### config.mk
export PLATFORM = ihp-sg13g2
export DESIGN_NAME = bus2ram_slave_flat
export DESIGN_NICKNAME = d
export VERILOG_FILES = /design/src/rtl/bus2ram_slave_pkg.sv /design/src/rtl/bus2ram_slave_if.sv /design/src/rtl/bus2ram_resp_fifo.sv /design/src/rtl/bus2ram_slave.sv /design/src/flat_wrapper.sv
export SDC_FILE = /design/constraint.sdc
export NUM_CORES = 1
export LEC_CHECK = 0
export BUFFER_PORTS_ARGS = -buffer_cell sg13g2_buf_2
export CORE_ASPECT_RATIO = 1.5
export CORE_MARGIN = 18
export CORE_UTILIZATION = 46
export CTS_CLUSTER_SIZE = 6
export DETAILED_ROUTE_END_ITERATION = 16
export HOLD_SLACK_MARGIN = 0.02
export PLACE_DENSITY = 0.78
export SYNTH_ARGS = -nofsm -noshare
export SYNTH_HDL_FRONTEND = slang
export SYNTH_SLANG_ARGS = --single-unit
### constraint.sdc
create_clock -name clk -period 1 [get_ports clk]
set_input_delay 0.15 -clock clk [delete_from_list [all_inputs] [get_ports clk]]
set_output_delay 0.15 -clock clk [all_outputs]
set_load 0.05 [all_outputs]
### src/rtl/bus2ram_slave_pkg.sv
// Shared bus types and helpers for the bus-to-SRAM slave.
//   Bus               : command and response encodings seen on the on-chip bus.
//   bus2ram_slave_pkg : width helpers used when sizing ports and entries.
package Bus;
    // Encodings 3..7 are legal on the wire and are answered with ERR.
    typedef enum logic [2:0] {
        IDLE = 3'd0,
        WR   = 3'd1,
        RD   = 3'd2
    } Cmd;

    typedef enum logic [1:0] {
        NULL = 2'd0,
        DVA  = 2'd1,
        ERR  = 2'd3
    } Resp;
endpackage

package bus2ram_slave_pkg;
    localparam int RESP_W = $bits(Bus::Resp);

    // Number of byte lanes for a given data width.
    function automatic int be_width(input int data_width);
        return data_width / 8;
    endfunction
endpackage

### src/rtl/bus2ram_slave_if.sv
// Bus interface between the bus master and the SRAM slave.
//   master: drives MCmd/MAddr/MData/MByteEn/MRespAccept, sees SCmdAccept/SResp/SData.
//   slave : the mirror image.
interface bus2ram_slave_if
    import bus2ram_slave_pkg::*;
#(
    parameter int ADDR_WIDTH = 32,
    parameter int DATA_WIDTH = 32
) ();
    Bus::Cmd                       MCmd;
    logic [ADDR_WIDTH-1:0]         MAddr;
    logic [DATA_WIDTH-1:0]         MData;
    logic [be_width(DATA_WIDTH)-1:0] MByteEn;
    logic                          MRespAccept;
    logic                          SCmdAccept;
    Bus::Resp                      SResp;
    logic [DATA_WIDTH-1:0]         SData;

    modport master (
        output MCmd, MAddr, MData, MByteEn, MRespAccept,
        input  SCmdAccept, SResp, SData
    );

    modport slave (
        input  MCmd, MAddr, MData, MByteEn, MRespAccept,
        output SCmdAccept, SResp, SData
    );
endinterface

### src/rtl/bus2ram_resp_fifo.sv
// Response FIFO with fall-through head.
//   push/wdata : enqueue an entry
//   pop        : consume the head (only meaningful while valid)
//   rdata/valid: head entry; when empty a same-cycle push is shown directly
//   full/empty/count: stored-entry occupancy
module bus2ram_resp_fifo #(
    parameter int DEPTH = 2,
    parameter int WIDTH = 34
) (
    input  logic                       clk,
    input  logic                       reset,
    input  logic                       push,
    input  logic [WIDTH-1:0]           wdata,
    input  logic                       pop,
    output logic [WIDTH-1:0]           rdata,
    output logic                       valid,
    output logic                       full,
    output logic                       empty,
    output logic [$clog2(DEPTH+1)-1:0] count
);
    localparam int AW = (DEPTH > 1) ? $clog2(DEPTH) : 1;
    localparam int CW = $clog2(DEPTH + 1);

    logic [WIDTH-1:0] mem_q [DEPTH];
    logic [AW-1:0]    rd_ptr_q, rd_ptr_d, wr_ptr_q, wr_ptr_d;
    logic [CW-1:0]    count_q, count_d;
    logic             store, deq;

    function automatic logic [AW-1:0] ptr_inc(input logic [AW-1:0] p);
        return (p == AW'(DEPTH - 1)) ? '0 : p + AW'(1);
    endfunction

    always_comb begin
        empty = (count_q == '0);
        full  = (count_q == CW'(DEPTH));
        count = count_q;
        valid = !empty || push;
        // Empty FIFO: the incoming entry is the head this very cycle.
        rdata = empty ? wdata : mem_q[rd_ptr_q];
        // A push consumed through the bypass in the same cycle is never stored.
        store = push && !(empty && pop);
        deq   = pop && !empty;

        rd_ptr_d = deq   ? ptr_inc(rd_ptr_q) : rd_ptr_q;
        wr_ptr_d = store ? ptr_inc(wr_ptr_q) : wr_ptr_q;
        count_d  = count_q;
        if (store && !deq) count_d = count_q + CW'(1);
        else if (!store && deq) count_d = count_q - CW'(1);
    end

    always_ff @(posedge clk) begin
        if (reset) begin
            rd_ptr_q <= '0;
            wr_ptr_q <= '0;
            count_q  <= '0;
        end else begin
            rd_ptr_q <= rd_ptr_d;
            wr_ptr_q <= wr_ptr_d;
            count_q  <= count_d;
        end
    end

    always_ff @(posedge clk) begin
        if (store) mem_q[wr_ptr_q] <= wdata;
    end

    // Credit accounting upstream must never push into a full FIFO without a pop.
    a_no_overflow: assert property (@(posedge clk) disable iff (reset) !(push && full && !pop));
endmodule

### src/rtl/bus2ram_slave.sv
// Bus slave serving RD/WR commands from a synchronous single-port SRAM.
//   clk, reset : clock and synchronous active-high reset
//   bus        : bus slave port (command, write data, responses)
//   mem_*      : SRAM strobe/write/address/byte-enable/data, mem_rdata arrives
//                READ_LATENCY cycles after mem_en
// Commands are accepted against credits (accepted but not yet popped), travel
// a READ_LATENCY-deep pipe in order, and land in a response FIFO whose head
// drives SResp/SData until the master accepts it.
module bus2ram_slave
    import bus2ram_slave_pkg::*;
#(
    parameter int ADDR_WIDTH     = 32,
    parameter int DATA_WIDTH     = 32,
    parameter int MEM_ADDR_WIDTH = 10,
    parameter int READ_LATENCY   = 1,
    parameter int RESP_DEPTH     = 2
) (
    input  logic                            clk,
    input  logic                            reset,
    bus2ram_slave_if.slave                  bus,
    output logic                            mem_en,
    output logic                            mem_we,
    output logic [MEM_ADDR_WIDTH-1:0]       mem_addr,
    output logic [be_width(DATA_WIDTH)-1:0] mem_be,
    output logic [DATA_WIDTH-1:0]           mem_wdata,
    input  logic [DATA_WIDTH-1:0]           mem_rdata
);
    typedef struct packed {
        Bus::Resp              resp;
        logic [DATA_WIDTH-1:0] data;
    } resp_entry_t;

    localparam int CNT_W   = $clog2(RESP_DEPTH + 1);
    localparam int ENTRY_W = $bits(resp_entry_t);
    localparam int LAST    = READ_LATENCY - 1;

    logic [CNT_W-1:0]        cnt_q, cnt_d;
    logic [READ_LATENCY-1:0] pipe_vld_q, pipe_vld_d;
    logic [READ_LATENCY-1:0] pipe_rd_q, pipe_rd_d;
    logic [READ_LATENCY-1:0] pipe_err_q, pipe_err_d;
    logic                    is_rd, is_wr, in_range, cmd_err, cmd_ready, accept, pop;
    resp_entry_t             push_entry, head_entry;
    logic [ENTRY_W-1:0]      fifo_rdata;
    logic                    fifo_valid, fifo_full, fifo_empty;
    logic [CNT_W-1:0]        fifo_count;

    always_comb begin
        is_rd     = (bus.MCmd == Bus::RD);
        is_wr     = (bus.MCmd == Bus::WR);
        // Any byte-address bit above the SRAM word index makes it out of range.
        in_range  = ((bus.MAddr >> (MEM_ADDR_WIDTH + 2)) == '0);
        cmd_err   = !((is_rd || is_wr) && in_range);
        cmd_ready = !reset && (cnt_q < CNT_W'(RESP_DEPTH));
        accept    = cmd_ready && (bus.MCmd != Bus::IDLE);

        // Reset gates cmd_ready, so no SRAM write leaks out of a reset cycle.
        mem_en    = accept && !cmd_err;
        mem_we    = mem_en && is_wr;
        mem_addr  = bus.MAddr[MEM_ADDR_WIDTH+1:2];
        mem_be    = is_wr ? bus.MByteEn : '1;
        mem_wdata = bus.MData;

        // Every accepted command rides the pipe so responses stay in order.
        pipe_vld_d[0] = accept;
        pipe_rd_d[0]  = accept && is_rd && !cmd_err;
        pipe_err_d[0] = accept && cmd_err;
        for (int i = 1; i < READ_LATENCY; i++) begin
            pipe_vld_d[i] = pipe_vld_q[i-1];
            pipe_rd_d[i]  = pipe_rd_q[i-1];
            pipe_err_d[i] = pipe_err_q[i-1];
        end

        push_entry.resp = pipe_err_q[LAST] ? Bus::ERR : Bus::DVA;
        push_entry.data = pipe_rd_q[LAST] ? mem_rdata : '0;

        head_entry      = resp_entry_t'(fifo_rdata);
        bus.SCmdAccept  = cmd_ready;
        bus.SResp       = (fifo_valid && !reset) ? head_entry.resp : Bus::NULL;
        bus.SData       = (fifo_valid && !reset) ? head_entry.data : '0;
        pop             = fifo_valid && !reset && bus.MRespAccept;

        cnt_d = cnt_q;
        if (accept && !pop) cnt_d = cnt_q + CNT_W'(1);
        else if (!accept && pop) cnt_d = cnt_q - CNT_W'(1);
    end

    always_ff @(posedge clk) begin
        if (reset) begin
            cnt_q      <= '0;
            pipe_vld_q <= '0;
            pipe_rd_q  <= '0;
            pipe_err_q <= '0;
        end else begin
            cnt_q      <= cnt_d;
            pipe_vld_q <= pipe_vld_d;
            pipe_rd_q  <= pipe_rd_d;
            pipe_err_q <= pipe_err_d;
        end
    end

    bus2ram_resp_fifo #(
        .DEPTH (RESP_DEPTH),
        .WIDTH (ENTRY_W)
    ) u_resp_fifo (
        .clk   (clk),
        .reset (reset),
        .push  (pipe_vld_q[LAST]),
        .wdata (push_entry),
        .pop   (pop),
        .rdata (fifo_rdata),
        .valid (fifo_valid),
        .full  (fifo_full),
        .empty (fifo_empty),
        .count (fifo_count)
    );

    // Stored responses are a subset of the outstanding credits.
    a_occupancy: assert property (@(posedge clk) disable iff (reset)
        (fifo_count <= cnt_q) && (fifo_full == (fifo_count == CNT_W'(RESP_DEPTH)))
        && (fifo_empty == (fifo_count == '0)));
endmodule

### src/flat_wrapper.sv
// flat-port wrapper written by rule: the top's interface ports become plain ports
module bus2ram_slave_flat import bus2ram_slave_pkg::*;
#(
    parameter int ADDR_WIDTH     = 32,
    parameter int DATA_WIDTH     = 32,
    parameter int MEM_ADDR_WIDTH = 10,
    parameter int READ_LATENCY   = 1,
    parameter int RESP_DEPTH     = 2
)
  (clk, reset, mem_en, mem_we, mem_addr, mem_be, mem_wdata, mem_rdata, bus_MCmd, bus_MAddr, bus_MData, bus_MByteEn, bus_MRespAccept, bus_SCmdAccept, bus_SResp, bus_SData);
  bus2ram_slave_if #(.ADDR_WIDTH(ADDR_WIDTH), .DATA_WIDTH(DATA_WIDTH)) bus_i ();
  input  logic clk;
  input  logic reset;
  output logic mem_en;
  output logic mem_we;
  output logic [MEM_ADDR_WIDTH-1:0] mem_addr;
  output logic [be_width(DATA_WIDTH)-1:0] mem_be;
  output logic [DATA_WIDTH-1:0] mem_wdata;
  input  logic [DATA_WIDTH-1:0] mem_rdata;
  input wire logic [$bits(bus_i.MCmd)-1:0] bus_MCmd;
  input wire logic [$bits(bus_i.MAddr)-1:0] bus_MAddr;
  input wire logic [$bits(bus_i.MData)-1:0] bus_MData;
  input wire logic [$bits(bus_i.MByteEn)-1:0] bus_MByteEn;
  input wire logic [$bits(bus_i.MRespAccept)-1:0] bus_MRespAccept;
  output wire logic [$bits(bus_i.SCmdAccept)-1:0] bus_SCmdAccept;
  output wire logic [$bits(bus_i.SResp)-1:0] bus_SResp;
  output wire logic [$bits(bus_i.SData)-1:0] bus_SData;
  assign bus_i.MCmd = bus_MCmd;
  assign bus_i.MAddr = bus_MAddr;
  assign bus_i.MData = bus_MData;
  assign bus_i.MByteEn = bus_MByteEn;
  assign bus_i.MRespAccept = bus_MRespAccept;
  assign bus_SCmdAccept = bus_i.SCmdAccept;
  assign bus_SResp = bus_i.SResp;
  assign bus_SData = bus_i.SData;
  bus2ram_slave #(.ADDR_WIDTH(ADDR_WIDTH), .DATA_WIDTH(DATA_WIDTH), .MEM_ADDR_WIDTH(MEM_ADDR_WIDTH), .READ_LATENCY(READ_LATENCY), .RESP_DEPTH(RESP_DEPTH)) u_core (.clk(clk), .reset(reset), .bus(bus_i), .mem_en(mem_en), .mem_we(mem_we), .mem_addr(mem_addr), .mem_be(mem_be), .mem_wdata(mem_wdata), .mem_rdata(mem_rdata));
endmodule
==> flow_summary.toml, run 1 <==
[logic_synthesis]
synthSimpleGateAreaFrac = 0.186
synth.ff_latch_count = 76
synth_top_area_frac = 0.461
synth_warnings = 1
synth.area.top_cells = "dfrbpq_1 (46%), mux2_1 (22%), nor2_1 (6.9%), buf_1 (4.9%), and2_1 (4.0%)"
synth_seq_area_share = 0.461
syn-instance-count = 445
netlist_area_mm2 = 0.00808
synth_compound_area_frac = 0.0105
synthTopCellsByCount = "mux2_1 (100), nor2_1 (77), dfrbpq_1 (76), buf_1 (55), and2_1 (36)"
yosysTopAreaCell = "dfrbpq_1"
avgSynthCellArea_um2 = 18.2
synthMuxAreaShare = 0.224
synth_cell_type_count = 29
synth_ff_type = "dfrbpq_1"
yosysMostFrequentCell = "mux2_1"
synth_comb_area_leader = "multiplexers"
synthXorXnorAreaFrac = 0.00718

[detailed_routing]
drt-initial-drc-count = 176
dr.pass1.iters = 4
avgRoutedWirePerCell_um = 25.4
avgViaCountPerCell = 5.30
drc = 0
ant_nets = 0
via_count = 3479
totalWireLength_mm = 16.7

[power_and_ir_drop]
ir_drop_mv = 7.94
p_leak_nw = 457
cellPowerDensity_mw_per_mm2 = 787

[clock_network]
insertion_delay_ns = 0.29
clock-sinks = 76
cts-root-buf = "buf_8"
clkTransAtPathRegs_ns = 0.03
clockBufferDepth = 2
cts_tree = "built"
numCtsBuffers = 17
htree_levels = 4

[timing]
rsz0062_at_grt = "true"
tightest_slew_ns = 0.169
totalNegativeSetupSlack_ns = -16.70
drv_fanout = 1
fmax_mhz = 785
relSlewSlack = 0.933
final-hold-violation-count = 0
slew_viol_final = 0
holdWs_ns = 0.123
post-route-min-period_ns = 1.27
fin_worst_skew_ns = 0.00713
finalSetupViolCount = 103
min_period_over_period = 1.27
timing.final.ws_setup_ns = -0.274

[setup_path]
crit_top_cell = "buf_8"
crit_family = "buffers and inverters"
critPathLaunchType = "register"
max_stage_delay_ns = 0.20
slowest_stage = "dfrbpq_2"
required_ns = 0.85
cp_data_arrival_time_ns = 1.12
path_class = "register to primary output"
crit_chain = "nor3_2 -> or2_1 -> buf_8 -> buf_8 -> nor3_2 -> buf_8"
end_kind = "primary output"
cp_max_fo = 8
worst-path-buf-inv = 3

[global_routing]
grt_max_degree = 17
grt_use_total = 0.0798
grt_pass1_wl_mm = 25.4
antenna_found_initial = 0
grt_overflow_total = 0
grt_pass1_vias = 3769

[flow_run]
maxCapViolations = 0

[die]
core_mm2 = 0.0171
die_area_mm2 = 0.0286
taps = 0
die_x_um = 144
die_h_um = 198
rows = 42
start_util = 0.472
io_pins = 189

[min_path]
min_path_type = "input pin to register"

[cells_and_area]
fillers = 738
final_nets = 761
diodes = 0
finalNonFillerCells = 657
syn_to_final_growth_pct = 46.3
drive_above_1_share = 0.346

[placement]
dp_cells = 610
hpwl_mm = 12.3
portBuffers = 102
place.gp.congestion = 0.607

[run_status]
violations = "fanout limit, setup timing"
status = "finished, violations left"
-- through the flow --
step                      area [um^2]  power, mW   util  worst slack (ns)
after detailed placement         9840       5.57  0.574            -0.120
after global placement           9840       5.54  0.574            -0.104
after CTS                       11700       9.27  0.680            -0.295
after floorplan                  8980       5.43      -           -0.0703
final                           11800       9.31  0.690            -0.274
after global routing            11800       9.58  0.690            -0.349
-- path summary, 6_finish.rpt --
| check | startpoint | end | slack (ns) | cells past startpoint |
|---|---|---|---|---|
| hold / removal | bus_MCmd[1] | u_core.pipe_rd_q | 0.12 | 3 |
| setup / recovery | u_core.u_resp_fifo.count[0] | bus_SData[25] | -0.27 | 6 |
| hold reg to reg | u_core.u_resp_fifo.mem_q[1][27] | u_core.u_resp_fifo.mem_q[1][27] | 0.32 | 1 |
| setup reg to reg | u_core.u_resp_fifo.count[1] | u_core.u_resp_fifo.mem_q[1][19] | -0.15 | 7 |
-- tightest hold or removal path, stage by stage --
cell	delay (ns)
buf_2	0.06
buf_1	0.08
and4_1	0.08
-- cell families (layout without fill, tap and decap cells) --
family	Yosys count	in the layout
AO/OA/AOI/OAI	9	9
XOR/XNOR	4	4
buffers and inverters	78	215
flip-flops	76	76
multiplexers	100	100
other	1	76
AND/OR/NAND/NOR	177	177
-- power by group --
| part | switching (mW) | internal [mW] |
|---|---|---|
| Clock | 0.991 | 2.40 |
| Sequential | 0.0420 | 4.24 |
| Combinational | 0.700 | 0.942 |
| Total | 1.73 | 7.58 |
-- state kept, by name (all words and copies together) (netlist names), named ones only --
register / flops
u_core.pipe_err_q: 1
u_core.pipe_rd_q: 1
u_core.u_resp_fifo.wr_ptr_q: 1
u_core.u_resp_fifo.count: 2
u_core.u_resp_fifo.mem_q: 66
u_core.pipe_vld_q: 1
u_core.u_resp_fifo.rd_ptr_q: 1
u_core.cnt_q: 2
-- cell usage in the layout (no fill, tap or decap) --
master	n
a21oi_1	3
mux2_1	100
o21ai_1	5
nand4_1	1
or2_1	6
and3_2	1
or3_1	1
and4_1	1
nor4_2	3
xnor2_1	2
buf_4	5
nand3_1	2
and4_2	1
nand3b_1	1
inv_1	6
nor4_1	2
buf_2	75
nand2b_1	3
dfrbpq_2	5
nor2b_2	1
nor3_2	34
nor2_1	65
a21o_1	1
nor3_1	2
xor2_1	2
dlygate4sd3_1	2
nand2_1	1
buf_1	41
buf_8	58
and2_1	33
nor2_2	13
and2_2	3
tiehi	76
nor2b_1	3
buf_16	28
dfrbpq_1	71
-- final cells by class --
type,count,area [um^2],area share
flip-flops and latches,76,3730,0.316
inverters,2,10.9,0.000920
repair buffers,192,2970,0.251
clock inverters,4,21.8,0.00184
clock buffers,17,749,0.0634
multi-input cells,290,3790,0.320
tie cells,76,552,0.0466
-- per-layer routing --
layer / routed length [um] / up-vias / global-route usage
Metal1: - / 1863 / -
Metal2: 10200 / 1542 / 0.227
Metal3: 6190 / 74 / 0.106
Metal4: 334 / 0 / 0.00407
Metal5: 0 / - / 0
-- timing repair --
item | 4_1_cts | 5_1_grt
setup buffers | 22 | 3
gates resized for setup | 105 | 26
hold endpoints to repair | 2 | 0
hold buffers | 2 | 0
endpoints found under the setup margin | 90 | 106
pin swaps | 22 | 25
(Power assumes the default switching activity.)
==> run 2: changes to the inputs <==
==> constraint.sdc (replaced) <==
create_clock -name clk -period 1 [get_ports clk]
set_input_delay 0.05 -clock clk [delete_from_list [all_inputs] [get_ports clk]]
set_output_delay 0.05 -clock clk [all_outputs]
set_load 0.05 [all_outputs]
==> flow_summary.toml, run 2 (synthesis results as in run 1) <==
[timing]
finalSetupViolCount = 99
drv_fanout = 1
min_period_over_period = 1.22
final-hold-violation-count = 0
tightest_slew_ns = 0.172
fmax_mhz = 823
timing.final.ws_setup_ns = -0.216
relSlewSlack = 0.931
rsz0062_at_grt = "true"
post-route-min-period_ns = 1.22
slew_viol_final = 0
fin_worst_skew_ns = 0.00417

[cells_and_area]
layout_common_cells = "mux2_1 (100), tiehi (76), nor2_1 (72), dfrbpq_1 (71), buf_2 (70)"
layout_commonest_cell = "mux2_1"
largest_reg_flops = 66
finalNonFillerCells = 645
final_nets = 749
ff_latch_area_mm2 = 0.00373
regMostFlops = "u_core.u_resp_fifo.mem_q"
diodes = 0
syn_to_final_growth_pct = 44.4
multi_input_comb_area_mm2 = 0.00376
drive_above_1_share = 0.343
fillers = 744

[placement]
hpwl_mm = 12.1
dp_cells = 594
portBuffers = 102
place.gp.congestion = 0.590

[die]
io_pins = 189
taps = 0
die_h_um = 198
core_mm2 = 0.0171
start_util = 0.472
rows = 42
die_x_um = 144
die_area_mm2 = 0.0286

[setup_path]
required_ns = 0.95
path_class = "register to primary output"
timing.rr.start = "u_core.u_resp_fifo.count[0]"
cp_data_arrival_time_ns = 1.17
reg2reg_slack_ns = -0.04
critPathLaunchType = "register"
cp_max_fo = 7
rr_endpoint = "u_core.u_resp_fifo.mem_q[1][33]"
worst-r2r-cell-count = 7
end_kind = "primary output"

[power_and_ir_drop]
power.total_mw = 9.29
power_switching_share = 0.187
p_leak_nw = 468
switching_power_mw = 1.73
p_comb_frac = 0.172
clkPwrFrac = 0.367
sequentialPowerShare = 0.461
p_int_mw = 7.55
ir_drop_mv = 7.99
cellPowerDensity_mw_per_mm2 = 795

[clock_network]
numCtsBuffers = 17
clkTransAtPathRegs_ns = 0.03
clock-sinks = 76
cts-root-buf = "buf_8"
clockBufferDepth = 2
htree_levels = 4
insertion_delay_ns = 0.29
cts_tree = "built"

[min_path]
min_path_type = "input pin to register"
min_from = "mem_rdata[1]"
hold_depth = 3
min_to = "u_core.u_resp_fifo.mem_q[0][1]"

[global_routing]
grt_max_degree = 17
grt_overflow_total = 0
antenna_found_initial = 0
grt_pass1_wl_mm = 25.0
grt_pass1_vias = 3631
grt_use_total = 0.0785

[run_status]
violations = "fanout limit, setup timing"
status = "finished, violations left"

[detailed_routing]
avgRoutedWirePerCell_um = 26.5
totalWireLength_mm = 17.1
drc = 0
ant_nets = 0
via_count = 3516
dr.pass1.iters = 4
drt-initial-drc-count = 154
avgViaCountPerCell = 5.45

[flow_run]
maxCapViolations = 0
## run 2: changes by cell type in the layout (fill, tap and decap cells not counted), sizes merged
cell and change:
buf -13, dlygate4sd3 +1
## run 2: through the flow
stage               setup WS (ns)   util  cell area [um^2]  hold WS [ns]  TNS (ns)
floorplan                  -0.195      -              8760         0.144     -2.60
global placement          0.00944  0.554              9500         0.100         0
detailed placement        -0.0253  0.554              9500         0.100    -0.139
CTS                        -0.199  0.660             11300        0.0284     -7.30
global route               -0.330  0.681             11700        0.0118    -15.67
finish                     -0.216  0.681             11700        0.0485     -6.85
## run 2: cell type report
class / instances / share of cell area
clock inverter: 4 / 0.00186
tie: 76 / 0.0472
sequential: 76 / 0.320
multi-input combinational: 290 / 0.322
inverter: 2 / 0.000932
clock buffer: 17 / 0.0642
timing repair buffer: 180 / 0.244
## run 2: timing repair
item | 4_1_cts | 5_1_grt
setup buffers | 11 | 19
pin swaps | 30 | 12
endpoints found under the hold margin | 1 | 0
endpoints found under the setup margin | 51 | 103
hold buffers | 3 | 0
cloned | 0 | 0
gates resized for setup | 120 | 31
## run 2: metal layers
layer   track usage  wire length (um)
Metal2        0.227             10300
Metal4      0.00228               550
Metal5            0                 0
Metal3        0.102              6250
## run 2: worst max path at each step
stage / endpoint / cells after the start / slack (ns) / from
finish: bus_SData[24] / 6 / -0.22 / u_core.u_resp_fifo.count[1]
detailed placement: u_core.u_resp_fifo.mem_q[0][8] / 4 / -0.03 / u_core.pipe_vld_q
CTS: bus_SData[15] / 6 / -0.20 / u_core.u_resp_fifo.count[0]
global route: bus_SData[24] / 6 / -0.33 / u_core.u_resp_fifo.count[1]
global placement: u_core.u_resp_fifo.mem_q[0][7] / 4 / 0.009 / u_core.pipe_vld_q
floorplan: bus_SData[18] / 6 / -0.19 / u_core.u_resp_fifo.count[1]
## run 2: worst max-delay path, stage by stage (launching register included)
cell and delay, ns:
dfrbpq_2 0.20, nor3_2 0.05, or2_1 0.15, buf_8 0.12, buf_16 0.08, nor3_2 0.14, buf_8 0.13
## run 2: power by group through the flow
stage | Clock (mW) | Sequential [mW] | Combinational (mW)
after floorplan | 0 | 4.29 | 1.07
after global placement | 0 | 4.30 | 1.13
after detailed placement | 0 | 4.31 | 1.16
after CTS | 3.44 | 4.28 | 1.47
after global routing | 3.58 | 4.28 | 1.68
final | 3.41 | 4.28 | 1.60
==> run 3: changes to the inputs <==
--- a/config.mk
+++ b/config.mk
@@ -12,7 +12,7 @@
 export CTS_CLUSTER_SIZE = 6
 export DETAILED_ROUTE_END_ITERATION = 16
 export HOLD_SLACK_MARGIN = 0.02
-export PLACE_DENSITY = 0.78
+export PLACE_DENSITY = 0.84
 export SYNTH_ARGS = -nofsm -noshare
 export SYNTH_HDL_FRONTEND = slang
 export SYNTH_SLANG_ARGS = --single-unit
==> flow_summary.toml, run 3 (synthesis results as in run 1) <==
[run_status]
status = "finished, violations left"
violations = "fanout limit, setup timing"

[setup_path]
timing.rr.start = "u_core.u_resp_fifo.count[1]"
reg2reg_slack_ns = -0.06
path_class = "register to primary output"
critPathLaunchType = "register"
required_ns = 0.95
end_kind = "primary output"
cp-startpoint = "u_core.u_resp_fifo.count[1]"
cp_data_arrival_time_ns = 1.15
worst-r2r-cell-count = 7
cp_max_fo = 8
rr_endpoint = "u_core.u_resp_fifo.mem_q[1][20]"

[timing]
holdWs_ns = 0.0446
rsz0062_at_grt = "true"
post-route-min-period_ns = 1.20
drv_fanout = 1
fin_worst_skew_ns = 0.00776
timing.final.ws_setup_ns = -0.203
slew_viol_final = 0
final-hold-violation-count = 0
relSlewSlack = 0.929
min_period_over_period = 1.20
fmax_mhz = 831
finalSetupViolCount = 92
tightest_slew_ns = 0.178

[placement]
place.gp.congestion = 0.555
hpwl_mm = 12.2
portBuffers = 102
place_area_mm2 = 0.00951
dp_cells = 595

[die]
taps = 0
io_pins = 189
core_mm2 = 0.0171
start_util = 0.472
die_h_um = 198
die_area_mm2 = 0.0286
die_x_um = 144
rows = 42

[global_routing]
grt_pass1_vias = 3707
grt_use_total = 0.0808
antenna_found_initial = 0
grt_overflow_total = 0
grt_pass1_wl_mm = 25.7
grt_max_degree = 17

[detailed_routing]
drt-initial-drc-count = 214
dr.pass1.iters = 4
ant_nets = 0
totalWireLength_mm = 17.7
via_count = 3598
avgViaCountPerCell = 5.59
avgRoutedWirePerCell_um = 27.4
drc = 0

[cells_and_area]
final_nets = 748
layout_common_cells = "mux2_1 (99), tiehi (76), buf_2 (74), dfrbpq_1 (70), nor2_1 (53)"
layout_commonest_cell = "mux2_1"
finalNonFillerCells = 644
regMostFlops = "u_core.u_resp_fifo.mem_q"
syn_to_final_growth_pct = 46.6
drive_above_1_share = 0.373
fin_util = 0.691
finalInstanceArea_mm2 = 0.0119
fillers = 694
largest_reg_flops = 66
diodes = 0

[clock_network]
cts_tree = "built"
clock-sinks = 76
clockBufferDepth = 2
insertion_delay_ns = 0.30
numCtsBuffers = 17
cts-root-buf = "buf_8"
clkTransAtPathRegs_ns = 0.03
htree_levels = 4

[power_and_ir_drop]
power.total_mw = 9.34
ir_drop_mv = 10.5
p_leak_nw = 470
cellPowerDensity_mw_per_mm2 = 788

[min_path]
min_to = "u_core.u_resp_fifo.mem_q[1][6]"
hold_depth = 3
min_path_type = "input pin to register"
min_from = "mem_rdata[6]"

[flow_run]
maxCapViolations = 0
## run 3: cell count changes in the layout (fill, tap and decap cells not counted), sizes merged
cell / delta
buf: -1
## run 3: per-stage QoR
step           TNS [ns]  setup WS (ns)
2_1_floorplan     -2.60         -0.195
3_3_place_gp          0         0.0122
3_5_place_dp     -0.131        -0.0251
4_1_cts           -5.76         -0.199
5_1_grt          -13.94         -0.269
6_report          -7.27         -0.203
## run 3: repair_timing
item | 4_1_cts | 5_1_grt
gates resized for setup | 137 | 44
setup endpoints to repair | 43 | 98
pin swaps | 43 | 23
setup buffers | 9 | 16
hold endpoints to repair | 3 | 0
cloned | 0 | 0
hold buffers | 3 | 0
## run 3: worst max-delay path by stage
stage	end	slack, ns	depth (start not counted)
2_1_floorplan	bus_SData[18]	-0.19	6
3_3_place_gp	u_core.u_resp_fifo.mem_q[1][7]	0.01	5
3_5_place_dp	bus_SData[18]	-0.03	7
4_1_cts	bus_SData[18]	-0.20	6
5_1_grt	bus_SData[22]	-0.27	6
6_report	bus_SData[22]	-0.20	6
## run 3: power by group
part	total [mW]	switching [mW]	internal, mW
sequential	4.28	0.0406	4.24
clock	3.39	0.984	2.40
combinational	1.68	0.717	0.961
total	9.34	1.74	7.60
## run 3: layout make-up
cell class / instances / area, um^2 / share of cell area
repair buffers: 179 / 2980 / 0.251
inverters: 2 / 10.9 / 0.000918
multi-input cells: 290 / 3810 / 0.321
clock inverters: 4 / 21.8 / 0.00184
flip-flops and latches: 76 / 3730 / 0.315
clock buffers: 17 / 749 / 0.0632
tie cells: 76 / 552 / 0.0465
## run 3: critical path, stage by stage, from the launching register on
cell      delay [ns]
dfrbpq_2        0.20
or2_1           0.13
buf_8           0.13
buf_16          0.09
nor2_2          0.04
nor3_2          0.14
buf_8           0.13
## run 3: metal layers
layer   vias up  share of wire  track usage  wire length (um)
Metal5        -              0            0                 0
Metal4        0          0.039      0.00538               687
Metal3      102           0.36        0.102              6360
Metal2     1651           0.60        0.235             10600
Metal1     1845              -            -                 -
